### src/rtl/prom_reader.sv
// Sequential PROM burst reader: holds each address WAIT_CYCLES+1 clocks, captures the word and
// hands it out through a VALID/READY register. Optional running checksum under PROM_READER_CHECKSUM_EN.
//
// state    | meaning
// ---------+---------------------------------------------------------------
// S_IDLE   | waiting for START; PROM disabled, address holds
// S_ACCESS | PROM enabled, address stable, wait counter running down
// S_OUT    | captured word presented, waiting for READY
// S_FIN    | one-cycle completion, DONE asserted
module prom_reader #(
    parameter int ADDR_WIDTH  = 5,
    parameter int DATA_WIDTH  = 8,
    parameter int WAIT_CYCLES = 2
) (
    input  logic                  clk_i,
    input  logic                  rst_i,
    input  logic                  start_i,
    input  logic [ADDR_WIDTH-1:0] start_a_i,
    input  logic [ADDR_WIDTH:0]   count_i,
    output logic                  busy_o,
    output logic [DATA_WIDTH-1:0] dout_o,
    output logic [ADDR_WIDTH-1:0] dout_a_o,
    output logic                  valid_o,
    input  logic                  ready_i,
    output logic                  done_o,
    output logic                  prom_e_o,
    output logic [ADDR_WIDTH-1:0] prom_a_o,
    input  logic [DATA_WIDTH-1:0] prom_q_i
`ifdef PROM_READER_CHECKSUM_EN
    ,
    output logic [DATA_WIDTH-1:0] checksum_o
`endif
);

    typedef enum logic [1:0] {
        S_IDLE   = 2'd0,
        S_ACCESS = 2'd1,
        S_OUT    = 2'd2,
        S_FIN    = 2'd3
    } state_t;

    localparam logic [3:0]          WAIT_LOAD = 4'(WAIT_CYCLES);
    localparam logic [ADDR_WIDTH:0] REM_ONE   = (ADDR_WIDTH+1)'(1);

    state_t                  state_q;
    logic [ADDR_WIDTH-1:0]   addr_q;
    logic [ADDR_WIDTH-1:0]   addr_d;
    logic [ADDR_WIDTH:0]     rem_q;
    logic [ADDR_WIDTH:0]     rem_d;
    logic [3:0]              wait_q;
    logic                    busy_q;
    logic                    valid_q;
    logic                    done_q;
    logic                    prom_e_q;
    logic [DATA_WIDTH-1:0]   dout_q;
    logic [ADDR_WIDTH-1:0]   dout_a_q;
    logic                    handshake;

    // Address increment wraps naturally at the register width.
    assign addr_d    = addr_q + {{(ADDR_WIDTH-1){1'b0}}, 1'b1};
    assign rem_d     = rem_q - REM_ONE;
    assign handshake = valid_q & ready_i;

`ifdef PROM_READER_CHECKSUM_EN
    logic [DATA_WIDTH-1:0] csum_q;
    logic [DATA_WIDTH-1:0] csum_d;

    assign csum_d     = csum_q + dout_q;
    assign checksum_o = csum_q;
`endif

    always_ff @(posedge clk_i) begin
        if (rst_i) begin
            state_q  <= S_IDLE;
            addr_q   <= '0;
            rem_q    <= '0;
            wait_q   <= '0;
            busy_q   <= 1'b0;
            valid_q  <= 1'b0;
            done_q   <= 1'b0;
            prom_e_q <= 1'b1;
            dout_q   <= '0;
            dout_a_q <= '0;
`ifdef PROM_READER_CHECKSUM_EN
            csum_q   <= '0;
`endif
        end else begin
            case (state_q)
                S_IDLE: begin
                    done_q <= 1'b0;
                    if (start_i) begin
                        busy_q <= 1'b1;
`ifdef PROM_READER_CHECKSUM_EN
                        csum_q <= '0;
`endif
                        if (count_i != '0) begin
                            state_q  <= S_ACCESS;
                            addr_q   <= start_a_i;
                            rem_q    <= count_i;
                            wait_q   <= WAIT_LOAD;
                            prom_e_q <= 1'b0;
                        end else begin
                            // Empty transfer: straight to completion, PROM untouched.
                            state_q <= S_FIN;
                            done_q  <= 1'b1;
                        end
                    end
                end
                S_ACCESS: begin
                    if (wait_q == '0) begin
                        dout_q   <= prom_q_i;
                        dout_a_q <= addr_q;
                        valid_q  <= 1'b1;
                        prom_e_q <= 1'b1;
                        state_q  <= S_OUT;
                    end else begin
                        wait_q <= wait_q - 4'd1;
                    end
                end
                S_OUT: begin
                    if (handshake) begin
                        valid_q <= 1'b0;
                        rem_q   <= rem_d;
`ifdef PROM_READER_CHECKSUM_EN
                        csum_q  <= csum_d;
`endif
                        if (rem_q > REM_ONE) begin
                            addr_q   <= addr_d;
                            wait_q   <= WAIT_LOAD;
                            prom_e_q <= 1'b0;
                            state_q  <= S_ACCESS;
                        end else begin
                            done_q  <= 1'b1;
                            state_q <= S_FIN;
                        end
                    end
                end
                S_FIN: begin
                    done_q  <= 1'b0;
                    busy_q  <= 1'b0;
                    state_q <= S_IDLE;
                end
                default: begin
                    state_q <= S_IDLE;
                end
            endcase
        end
    end

    assign busy_o   = busy_q;
    assign valid_o  = valid_q;
    assign done_o   = done_q;
    assign dout_o   = dout_q;
    assign dout_a_o = dout_a_q;
    assign prom_e_o = prom_e_q;
    assign prom_a_o = addr_q;

endmodule

### config.mk
export PLATFORM = ihp-sg13g2
export DESIGN_NAME = prom_reader
export DESIGN_NICKNAME = d
export VERILOG_FILES = /design/src/rtl/prom_reader.sv
export SDC_FILE = /design/constraint.sdc
export NUM_CORES = 1
export LEC_CHECK = 0
export CAP_MARGIN = 20
export CORE_ASPECT_RATIO = 0.8
export CORE_MARGIN = 24
export CORE_UTILIZATION = 40
export CTS_BUF_LIST = sg13g2_buf_8
export CTS_CLUSTER_DIAMETER = 150
export CTS_CLUSTER_SIZE = 4
export DETAILED_ROUTE_END_ITERATION = 8
export DONT_BUFFER_PORTS = 1
export PLACE_DENSITY = 0.67
export SLEW_MARGIN = 20
export SYNTH_ARGS = -nofsm -noshare
export SYNTH_HDL_FRONTEND = slang
export SYNTH_SLANG_ARGS = --single-unit
export TNS_END_PERCENT = 5
### constraint.sdc
create_clock -name clk_i -period 2.5 [get_ports clk_i]
set_input_delay 0.25 -clock clk_i [delete_from_list [all_inputs] [get_ports clk_i]]
set_output_delay 0.25 -clock clk_i [all_outputs]
set_load 0.05 [all_outputs]
==> metrics list, run 1 <==
- Die Height: 129 um
- The number of antenna diodes in the final layout is 0.
- Across the VDD grid, the largest voltage drop is 2300 uV.
- In the routed layout, each cell is associated on average with a via count of 5.77.
- Clk Tree Root Cell: sg13g2_buf_8
- The flow inserted 0 tap cells.
- The final critical path takes up slightly below 60% of the cycle.
* Routability Congestion: 0.497
- Via count of the first global-routing pass: 1570
* Max Fclk: 682 MHz
- In this run the number of H-tree levels came out at 3.
- The detailed router put a total of 3.28 mm of wire on Metal2.
- Largest fanout on the critical path: 8
* Pwr Total: 1400 uW
- STA puts the critical path data required time at approximately 2.6 ns.
- Hold crit path type: in -> reg
* Initial DRT Pass Iterations: 4
* Cell Area, Synth: 3280 um2
- Startpoint kind of the worst setup timing path: register
* Power per cell area: around 380 nW/um2
- Metal4 wire length: 30 um
- CTS tree: done
- Quantity of I/O buffers inserted on ports: 0
- The detail route stage leaves a number of antenna-violating nets equal to 0.
- The endpoint identified for the worst register-to-register timing path is prom_a_o[4].
* Buffers & Inverters on Critical Path: 1
* Cell depth of the worst min-delay path: 1
- For this run, the number of Yosys warnings is 1.
- # rows: 20
* Area growth, synth to finish: 13.8%
- Crit-path cells: nand3_1 -> a21oi_2 -> o21ai_1 -> buf_1 -> or2_2 -> a21oi_1
- Global-route wire length before repair: about 10 mm
* Core occupancy in the finished layout: between 40% and 50%
- Post-synthesis average cell area: around 15 um2
- Sequential fraction of the synthesis area: between 50 and 60%
- The layout has 479 filler cells.
- Gate count after technology mapping: 213
- Leading cell type in the layout, fill and taps excluded: sg13g2_a21oi_1
- The final number of hold-violating endpoints is 0.
- The total overflow left after global routing is 0.
- For the pin with the worst max-slew slack, the measured transition is 0.359 ns.
- Worst Reg-to-Reg Cells: 6
- # setup viols final: 0
- Clock Tree Buf Depth: 2
- The largest total area in the synthesized netlist belongs to sg13g2_dfrbpq_1.
- Clock buffer count from CTS: 9
- The analysis attributes to cell leakage a power of 0.254 uW.
* Commonest cells after routing, fill and taps aside: 39 x sg13g2_a21oi_1, 34 x sg13g2_nand2_1, 34 x sg13g2_dfrbpq_1, 34 x sg13g2_tiehi, 17 x sg13g2_inv_1
- For this run, the total global-route usage over all layers was measured as 4.85%.
* Max-fanout violation count: 0
- Worst flop-to-flop path startpoint: valid_o
- Wire length per cell after detailed routing: 25.1 um
- Count of hold-fix buffers inserted at cts: 0
- After the first detailed-routing iteration, the DRC count stood at 60.
- Time the final worst path needs with I/O delays and setup: 1.47 ns
- Area occupied by multi-input gates: 1450 um2
- Max stage delay cell, worst path: sg13g2_dfrbpq_1
- Entering global routing, the biggest net connects 35 pins.
- Number of nets in the finished design: 278
* Core region area: 7660 um2
* Hold Crit Start: rst_i
- Die footprint: around 19000 um2
- By area the synthesized netlist is led by sg13g2_dfrbpq_1 51%, sg13g2_a21oi_1 11%, sg13g2_nand2_1 7.5%.
- Total Neg Setup Slack: 0 ns
* Effective utilization at floorplan: a little over two fifths
- Max-cap violation count: 0
- The critical path starts at valid_o.
- Vias after detailed routing: 1495
* Seq. cell area: 1670 um2
* Total I/O pin count: 45
* Insertion delay of the later-clocked pin in the worst-skew pair: 0.17 ns
- Worst R2R Setup Slack: 1.03 ns
* Clock Skews: 0.00117 ns
* Clock net sink count: 34
* Routed Metal3 length: 3.18 mm
- The die is between 100 and 150 um wide.
- Headroom to the max-slew limit came out at 85.7%.
- Buffers added to address setup during post-CTS repair amount to 0.
- Distinct cell type count of the synthesized netlist: 27
- By startpoint and endpoint, the worst setup path is classified as reg -> reg.
- Data arrival at the endpoint of the critical path: approximately 1.5 ns
- The number of antenna violations at the first check in global routing is 0.
* Crit path capture type: register
- Post-detailed-routing wire length: between 6 and 7 mm
- Worst Hold Path EP: rem_q[4]
- Summed over all nets, the half-perimeter wirelength after detailed placement is 4.99 mm.
- The run finished with clean final reports.
- Clock-pin slew was measured on the worst setup and hold paths at about 0.03 ns.
- Delay-heaviest family, CP: simple AND/OR/NAND/NOR gates
- The post-route netlist has 6.18% of its cells at a drive strength greater than 1.
- Number of synthesized register bits: 34
- Area fraction of the dominant cell type after synthesis: about half
- After clock tree synthesis, the repair step resized 0 gates.
- Final number of max-transition violations: 0
- DRC errors left: 0
* Longest individual stage delay on the worst path: 0.35 ns
- Setup repair after global routing missed its margin: no
-- worst max-delay path by stage --
stage / slack, ns / endpoint / cells past startpoint
after detailed placement: 1.03 / prom_a_o[4] / 6
final: 1.03 / prom_a_o[4] / 6
after global placement: 1.11 / prom_a_o[4] / 6
after CTS: 1.03 / prom_a_o[4] / 6
after floorplan: 1.33 / prom_a_o[1] / 6
after global routing: 0.88 / prom_a_o[4] / 6
-- cell families after synthesis --
group                  after synthesis  synth area share (%)
buffers and inverters               22                  4.81
AO/OA/AOI/OAI                       63                  18.5
AND/OR/NAND/NOR                     91                  24.6
flip-flops                          34                  50.7
other                                1                 0.221
multiplexers                         2                  1.10
-- metrics by stage --
step           cells  hold WS [ns]  instance area, um2  worst slack, ns
3_3_place_gp     244         0.312                3490             1.11
3_5_place_dp     244         0.309                3490             1.03
6_report         259         0.140                3740             1.03
2_1_floorplan    246         0.288                3520             1.33
5_1_grt          259         0.139                3740            0.876
4_1_cts          259         0.134                3740             1.03
-- cell type report --
class,instances,share of cell area [%]
Timing Repair Buffer,9,1.75
Sequential cell,34,44.6
Tie cell,34,6.61
Clock buffer,9,5.68
Multi-Input combinational cell,156,38.9
Clock inverter,6,0.874
Inverter,11,1.60
-- routing by layer --
layer / GRT usage [%] / part of all wire [%] / vias to the layer above
Metal4: 0 / 0.46 / 0
Metal1: - / - / 810
Metal3: 8.81 / 49 / 17
Metal5: 0 / 0 / -
Metal2: 10.8 / 51 / 668
-- report_power, final --
part	total [uW]	internal (uW)	switching (uW)
Sequential	844	786	58.4
Combinational	131	49.7	81.4
Clock	428	271	157
-- worst register-to-register path, stage delays in order (launching register included) --
cell and delay [ns]:
sg13g2_dfrbpq_1 0.35, sg13g2_nand3_1 0.25, sg13g2_a21oi_2 0.11, sg13g2_o21ai_1 0.21, sg13g2_buf_1 0.19, sg13g2_or2_2 0.16
sg13g2_a21oi_1 0.07
-- flip-flops by register name, indices dropped and copies added, names as in the netlist --
| register | count |
|---|---|
| state_q | 2 |
| dout_a_o | 5 |
| valid_o | 1 |
| prom_e_o | 1 |
| rem_q | 6 |
| prom_a_o | 5 |
| busy_o | 1 |
| dout_o | 8 |
| wait_q | 4 |
| done_o | 1 |
-- Yosys cell counts --
library cell and instances:
sg13g2_and3_1 1, sg13g2_nand3_1 6, sg13g2_or2_2 2, sg13g2_buf_2 1, sg13g2_a221oi_1 2, sg13g2_nor3_1 7
sg13g2_nor2b_1 4, sg13g2_a22oi_1 1, sg13g2_a21o_1 5, sg13g2_nor4_1 1, sg13g2_buf_1 9, sg13g2_nor4_2 4
sg13g2_nand4_1 2, sg13g2_o21ai_1 15, sg13g2_a21oi_1 39, sg13g2_nand2_1 34, sg13g2_inv_1 11, sg13g2_nor2_1 14
sg13g2_and2_1 4, sg13g2_buf_8 1, sg13g2_nand2b_1 6, sg13g2_or3_1 2, sg13g2_mux2_1 2, sg13g2_tiehi 1
sg13g2_or2_1 4, sg13g2_a21oi_2 1, sg13g2_dfrbpq_1 34
No activity file was read; power rests on OpenSTA's default activity.
==> run 2, diff against run 1 <==
--- a/config.mk
+++ b/config.mk
@@ -14,7 +14,7 @@
 export CTS_CLUSTER_SIZE = 4
 export DETAILED_ROUTE_END_ITERATION = 8
 export DONT_BUFFER_PORTS = 1
-export PLACE_DENSITY = 0.67
+export PLACE_DENSITY = 0.69
 export SLEW_MARGIN = 20
 export SYNTH_ARGS = -nofsm -noshare
 export SYNTH_HDL_FRONTEND = slang
==> constraint.sdc (replaced) <==
create_clock -name clk_i -period 1.2 [get_ports clk_i]
set_input_delay 0.12 -clock clk_i [delete_from_list [all_inputs] [get_ports clk_i]]
set_output_delay 0.12 -clock clk_i [all_outputs]
set_load 0.05 [all_outputs]
==> run 2 against run 1 <==
  * Non-clock buffer count increased by 14
  * Setup slack got worse by 0.92 ns
  * Worst hold slack worse by 0.13 ns
  * Critical path type unchanged
  * Clock-buffer cell count stayed put
  * Total power up 110%
  * Routed wire length shrank 1.2%
  * Via count rose by 1.4%
  * First-iteration DRC count shrank 1.7%
  * Global-route usage shrank 0.12 points
  * Largest power group unchanged
==> metrics list, run 2 (synthesis results as in run 1) <==
- The critical path arrival was 1.13 ns (-0.38 ns).
- Max rail drop VDD: 5260 uV (+130%)
* Design area: 3840 um2 (+2.9%)
- Crit path capture type: register
- The critical path is of the reg -> reg type.
* Die footprint: 19300 um2 (unchanged)
* Hold crit path type: in -> reg
- The clock skew came to 0.00243 ns (+0.00127 ns).
- Final Cycle Share: 90.5% (+32 points)
* Post-Place Setup Slack: 0.0759 ns (-0.955 ns)
- The final number of hold-violating endpoints came to 0 (unchanged).
* Final number of max-transition violations: 0 (unchanged)
- The violation count after the first detailed-routing iteration came to 59 (-1.7%).
- Count of hold-fix buffers inserted at cts: 0 (unchanged)
- Status: completed
* GRT overflow: 0 (unchanged)
- The count of antenna-violating nets left after detailed routing was 0 (unchanged).
- The detailed-route wire length per cell is 23.5 um (-6.3%).
- The worst setup path is launched from a register.
- Antenna violations before repair: 0 (unchanged)
- Static leakage: 0.247 uW (-2.6%)
- The fmax was 920 MHz (+35%).
* Routability Congestion: 0.504 (+1.4%)
- Leading cell type in the layout, fill and taps excluded: sg13g2_a21oi_1
- Share of power burned in the clock network: 30.3% (-0.2 points)
- The number of max-cap violations came to 0 (unchanged).
- Clk Tree Root Cell: sg13g2_buf_8
* Clock Tree Buf Depth: 2 (unchanged)
- # rows: 20 (unchanged)
- Critical path required time: 1.25 ns (-1.30 ns)
- Max-Slew Margin vs Limit: 88.5% (+2.9 points)
- Setup repair after global routing left no endpoint under its margin.
- Slew at the pin with the worst max-slew slack: 0.287 ns (-0.0722 ns)
- # setup viols final: 0 (unchanged)
* Vias after detailed routing: 1516 (+1.4%)
- CTS tree: done
- The sum of negative setup slack was 0 ns (unchanged).
- Die Height: 129 um (unchanged)
* Vias per Instance: 5.55 (-3.8%)
* Effective utilization at floorplan: 42.9% (unchanged)
- The total number of nets in the final design is 292 (+5.0%).
* Net Switching: 617 uW (+110%)
- The clock latency on the worst-skew pair came to 0.17 ns (about the same).
* Final worst slack: 0.113 ns (-0.920 ns)
* Commonest cells after routing, fill and taps aside: 39 x sg13g2_a21oi_1, 34 x sg13g2_nand2_1, 34 x sg13g2_dfrbpq_1, 34 x sg13g2_tiehi, 20 x sg13g2_buf_1
- The number of diodes came to 0 (unchanged).
* Via count of the first global-routing pass: 1554 (-1.0%)
- Tap cells: 0 (unchanged)
- The combinational share of power is 10.6% (+1.3 points).
* Power per cell area: 764 nW/um2 (+100%)
* Quantity of I/O buffers inserted on ports: 0 (unchanged)
* Sw Ratio: 21.0% (-0.12 points)
- The total track usage came to 4.73% (-0.12 points).
- Largest fanout on the critical path: 7 (-1)
- Global-route wire length before repair: 9.81 mm (-1.6%)
- Clock buffer count from CTS: 9 (unchanged)
- Maximum number of pins on one net before global-route repair: 35 (unchanged)
* Clock Pin Slew Worst Setup and Hold Paths: 0.03 ns (about the same)
- Number of H-tree branching levels: 3 (unchanged)
- The I/O pin count was 45 (unchanged).
- The share of layout cells above drive strength 1 was 6.96% (+0.78 points).
* Core region area: 7660 um2 (unchanged)
* Max reg flops: 8 (unchanged)
* Internal portion of total power: 2320 uW (+110%)
* Area growth, synth to finish: 17.0%
- Sequential power share: 59.0% (-1.2 points)
- DRC errors left: 0 (unchanged)
- Max-fanout violation count: 0 (unchanged)
* Clock net sink count: 34 (unchanged)
* Time the final worst path needs with I/O delays and setup: 1.09 ns (-0.380 ns)
- The die width came to 149 um (unchanged).
* Post-detailed-placement cell area: 3590 um2 (+3.0%)
* Initial DRT Pass Iterations: 4 (unchanged)
- Post-detailed-routing wire length: 6.41 mm (-1.2%)
* DPL Wire Length: 5.04 mm (+1.1%)
-- run 2: cell types whose count changed in the layout (fill, tap and decap cells not counted) --
cell,previous run,this run
sg13g2_buf_1,9,20
sg13g2_buf_2,0,3
-- run 2: final cells by class --
class                           count  area (um2)
Clock inverter                      6        32.7
Multi-Input combinational cell    156        1450
Fill cell                         479        3810
Tie cell                           34         247
Sequential cell                    34        1670
Inverter                           11        59.9
Clock buffer                        9         212
Timing Repair Buffer               23         172
-- run 2: path summary, 6_finish.rpt --
| check | slack [ns] | cells past startpoint | end | start |
|---|---|---|---|---|
| setup / recovery | 0.11 | 6 | wait_q[0] | rem_q[4] |
| hold / removal | 0.009 | 1 | wait_q[0] | rst_i |
| setup reg to reg | 0.11 | 6 | wait_q[0] | rem_q[4] |
| hold reg to reg | 0.31 | 2 | wait_q[3] | wait_q[3] |
-- run 2: timing repair --
action / in CTS / in global routing
endpoints found under the setup margin: 0 / 9
setup buffers: 0 / 0
gates resized for setup: 0 / 2
-- run 2: layer usage --
layer	up-vias	track usage, %	wire length (um)
Metal1	840	-	-
Metal2	662	10.9	3320
Metal3	14	8.27	3030
Metal4	0	0	55
Metal5	-	0	0
-- run 2: power by group through the flow --
stage               logic, uW  clock network, uW  registers, uW
finish                    312                890           1730
global route              351                964           1740
CTS                       312                919           1730
detailed placement        310                  0           1750
global placement          307                  0           1750
floorplan                 227                  0           1760
-- run 2: critical path, stage by stage, from the launching register on --
cell,delay [ns]
sg13g2_dfrbpq_1,0.20
sg13g2_nor4_2,0.20
sg13g2_a21oi_2,0.11
sg13g2_o21ai_1,0.13
sg13g2_buf_2,0.15
sg13g2_nand3_1,0.10
sg13g2_a21oi_1,0.08
-- run 2: through the flow --
stage	instances	hold WS, ns	utilization [%]	power (uW)
after floorplan	246	0.226	-	1990
after global placement	258	0.196	46.9	2050
after detailed placement	258	0.200	46.9	2060
after CTS	273	0.0106	50.1	2970
after global routing	273	0.0112	50.2	3060
final	273	0.00909	50.2	2930
==> run 3, diff against run 2 <==
--- a/config.mk
+++ b/config.mk
@@ -15,6 +15,7 @@
 export DETAILED_ROUTE_END_ITERATION = 8
 export DONT_BUFFER_PORTS = 1
 export PLACE_DENSITY = 0.69
+export SETUP_SLACK_MARGIN = 0.3
 export SLEW_MARGIN = 20
 export SYNTH_ARGS = -nofsm -noshare
 export SYNTH_HDL_FRONTEND = slang
==> run 3 against run 2 <==
  * Fmax increased by 4.4%
  * Clock skew increased by 0.00083 ns
  * Global-route usage increased by 0.21 points
  * Critical endpoint is now prom_a_o[3]
  * Highest routed layer unchanged
  * Total power increased by 1.4%
  * Largest power group unchanged
  * Design area increased by 2.4%
  * Largest cell class unchanged
==> metrics list, run 3 (synthesis results as in run 1) <==
- The flow ran to the end, and the final reports show no timing, DRC or antenna violations.
* Max-Slew Margin vs Limit: 89.3% (+0.78 points)
* Largest fanout on the critical path: 7 (unchanged)
- Core region area: 7660 um2 (unchanged)
- Clock Pin Slew Worst Setup and Hold Paths: 0.03 ns (about the same)
- The worst setup path is captured at a register.
- The number of sinks handled by clock tree synthesis came to 34 (unchanged).
- The placement-stage cell area was 3580 um2 (-0.35%).
- Leading cell type in the layout, fill and taps excluded: sg13g2_a21oi_1
* Via count of the first global-routing pass: 1570 (+1.0%)
* Time the final worst path needs with I/O delays and setup: 1.04 ns (-0.0455 ns)
- The placer congestion estimate is 0.485 (-3.6%).
* Static leakage: 0.244 uW (-1.4%)
* RR Endpoint: prom_a_o[3]
- Die X: 149 um (unchanged)
- The maximum resistive drop on vdd is 6390 uV (+21%).
* Worst setup path class: reg -> reg
- GRT overflow: 0 (unchanged)
- The placement row count is 20 (unchanged).
- Clock buffer count from CTS: 9 (unchanged)
- Worst Hold Path EP: state_q[0]
- In this run the worst hold path is classified as in -> reg.
- In this run the most critical hold path is launched from rst_i.
* Initial DRC Count: 76 (+29%)
- The worst-case reg-to-reg path depth was 6 (unchanged).
- Max-fanout violation count: 0 (unchanged)
* Top cell by count, worst path: sg13g2_o21ai_1
- Max Fclk: 961 MHz (+4.4%)
* Startpoint kind of the worst setup timing path: register
* Antenna violations before repair: 0 (unchanged)
- Tot GR Track Use: 4.94% (+0.21 points)
- Crit-path cells: nor4_2 -> a21oi_2 -> o21ai_1 -> buf_2 -> o21ai_1 -> a21oi_1
- Final Cycle Share: 86.8% (-3.8 points)
- Final number of max-transition violations: 0 (unchanged)
- Maximum number of pins on one net before global-route repair: 35 (unchanged)
- Delay-heaviest family, CP: compound AO/OA/AOI/OAI gates
* Data arrival at the endpoint of the critical path: 1.08 ns (-0.05 ns)
- Longest individual stage delay on the worst path: 0.20 ns (about the same)
- Clock Skews: 0.00326 ns (+0.000830 ns)
- The detailed-route DRC error count is 0 (unchanged).
- The count of antenna-violating nets left after detailed routing was 0 (unchanged).
- The initial standard-cell utilization of the core came to 42.9% (unchanged).
- The final number of hold-violating endpoints was 0 (unchanged).
* Tap cells: 0 (unchanged)
* Pwr Total: 2980 uW (+1.4%)
- Max-cap violation count: 0 (unchanged)
- Worst flop-to-flop path startpoint: rem_q[2]
- Worst R2R Setup Slack: 0.16 ns (+0.05 ns)
- The I/O pin count is 45 (unchanged).
* Number of H-tree branching levels: 3 (unchanged)
- The power density over cell area came to 757 nW/um2 (-0.93%).
* Design area: 3930 um2 (+2.4%)
- The count of buffers inserted at the top-level ports came to 0 (unchanged).
* Commonest cells after routing, fill and taps aside: 38 x sg13g2_a21oi_1, 34 x sg13g2_nand2_1, 34 x sg13g2_tiehi
- The flip-flop count of the largest register, all copies and words added came to 8 (unchanged).
- The final setup violation count is 0 (unchanged).
- Die footprint: 19300 um2 (unchanged)
- The count of hold-fix buffers inserted at cts is 0 (unchanged).
- In this run the clock root is driven by a sg13g2_buf_8.
- Number of nets in the finished design: 298 (+2.1%)
- Buffers & Inverters on Critical Path: 1 (unchanged)
- Tracing the worst setup path back leads to its startpoint at rem_q[2].
- Wire length per cell after detailed routing: 23.3 um (-0.66%)
- Vias per Instance: 5.46 (-1.7%)
- DPL Wire Length: 5.09 mm (+0.92%)
* CTS tree: done
- Area growth, synth to finish: 19.8%
- Global-route wire length before repair: 10.2 mm (+4.0%)
- Insertion delay of the later-clocked pin in the worst-skew pair: 0.17 ns (about the same)
* Slew at the pin with the worst max-slew slack: 0.268 ns (-0.0195 ns)
- The slowest stage of the critical path is the sg13g2_nor4_2 cell.
- Die Height: 129 um (unchanged)
- The via count was 1528 (+0.79%).
- The sum of negative setup slack came to 0 ns (unchanged).
- The total wirelength of the detailed-routed design is 6.53 mm (+1.9%).
- Clock Tree Buf Depth: 2 (unchanged)
- Proportion of layout cells with a drive suffix above 1: 12.9% (+5.9 points)
* Cell depth of the worst min-delay path: 1 (unchanged)
- The total iterations of the first detailed-routing run came to 4 (unchanged).
* Setup repair after global routing missed its margin: yes
* ANT cells: 0 (unchanged)
* Critical path required time: 1.24 ns (about the same)
-- run 3: cell count changes in the layout (fill, tap and decap cells not counted), moves of 2 or more --
cell             before  now
sg13g2_dfrbpq_1      34   28
sg13g2_dfrbpq_2       0    6
sg13g2_buf_2          3    8
sg13g2_inv_2          0    2
-- run 3: through the flow --
stage	utilization, %	hold WS, ns	instances	setup WS [ns]
2_1_floorplan	-	0.226	246	0.144
3_3_place_gp	46.8	0.197	256	0.0814
3_5_place_dp	46.8	0.201	256	0.0643
4_1_cts	50.7	0.0190	277	0.131
5_1_grt	51.4	0.00913	280	0.0662
6_report	51.4	0.00834	280	0.159
-- run 3: cell type report --
cell class,instances,area [um2]
tie cells,34,247
flip-flops and latches,34,1680
clock buffers,9,212
clock inverters,7,38.1
multi-input cells,156,1470
inverters,11,63.5
fillers,467,3720
repair buffers,29,225
-- run 3: power by group --
group | total [uW] | switching [uW] | internal (uW)
sequential | 1730 | 91.0 | 1640
clock | 901 | 334 | 567
combinational | 342 | 210 | 132
-- run 3: layer usage --
| layer | global-route usage [%] | wire (um) | vias up |
|---|---|---|---|
| Metal1 | - | - | 853 |
| Metal2 | 12.1 | 3480 | 665 |
| Metal3 | 8.16 | 2980 | 10 |
| Metal4 | 0 | 70 | 0 |
| Metal5 | 0 | 0 | - |
-- run 3: repair_timing --
action,CTS,global route
setup endpoints to repair,30,33
pin swaps,4,6
resized for setup,6,12
setup buffers,5,3
-- run 3: how the worst max path moves through the flow --
stage                     slack (ns)  cells after the start           to
final                           0.16                      6  prom_a_o[3]
after global routing            0.07                      6    wait_q[1]
after CTS                       0.13                      6  prom_a_o[3]
after detailed placement        0.06                      6  dout_a_o[4]
after global placement          0.08                      6  dout_a_o[2]
after floorplan                 0.14                      6  prom_a_o[1]
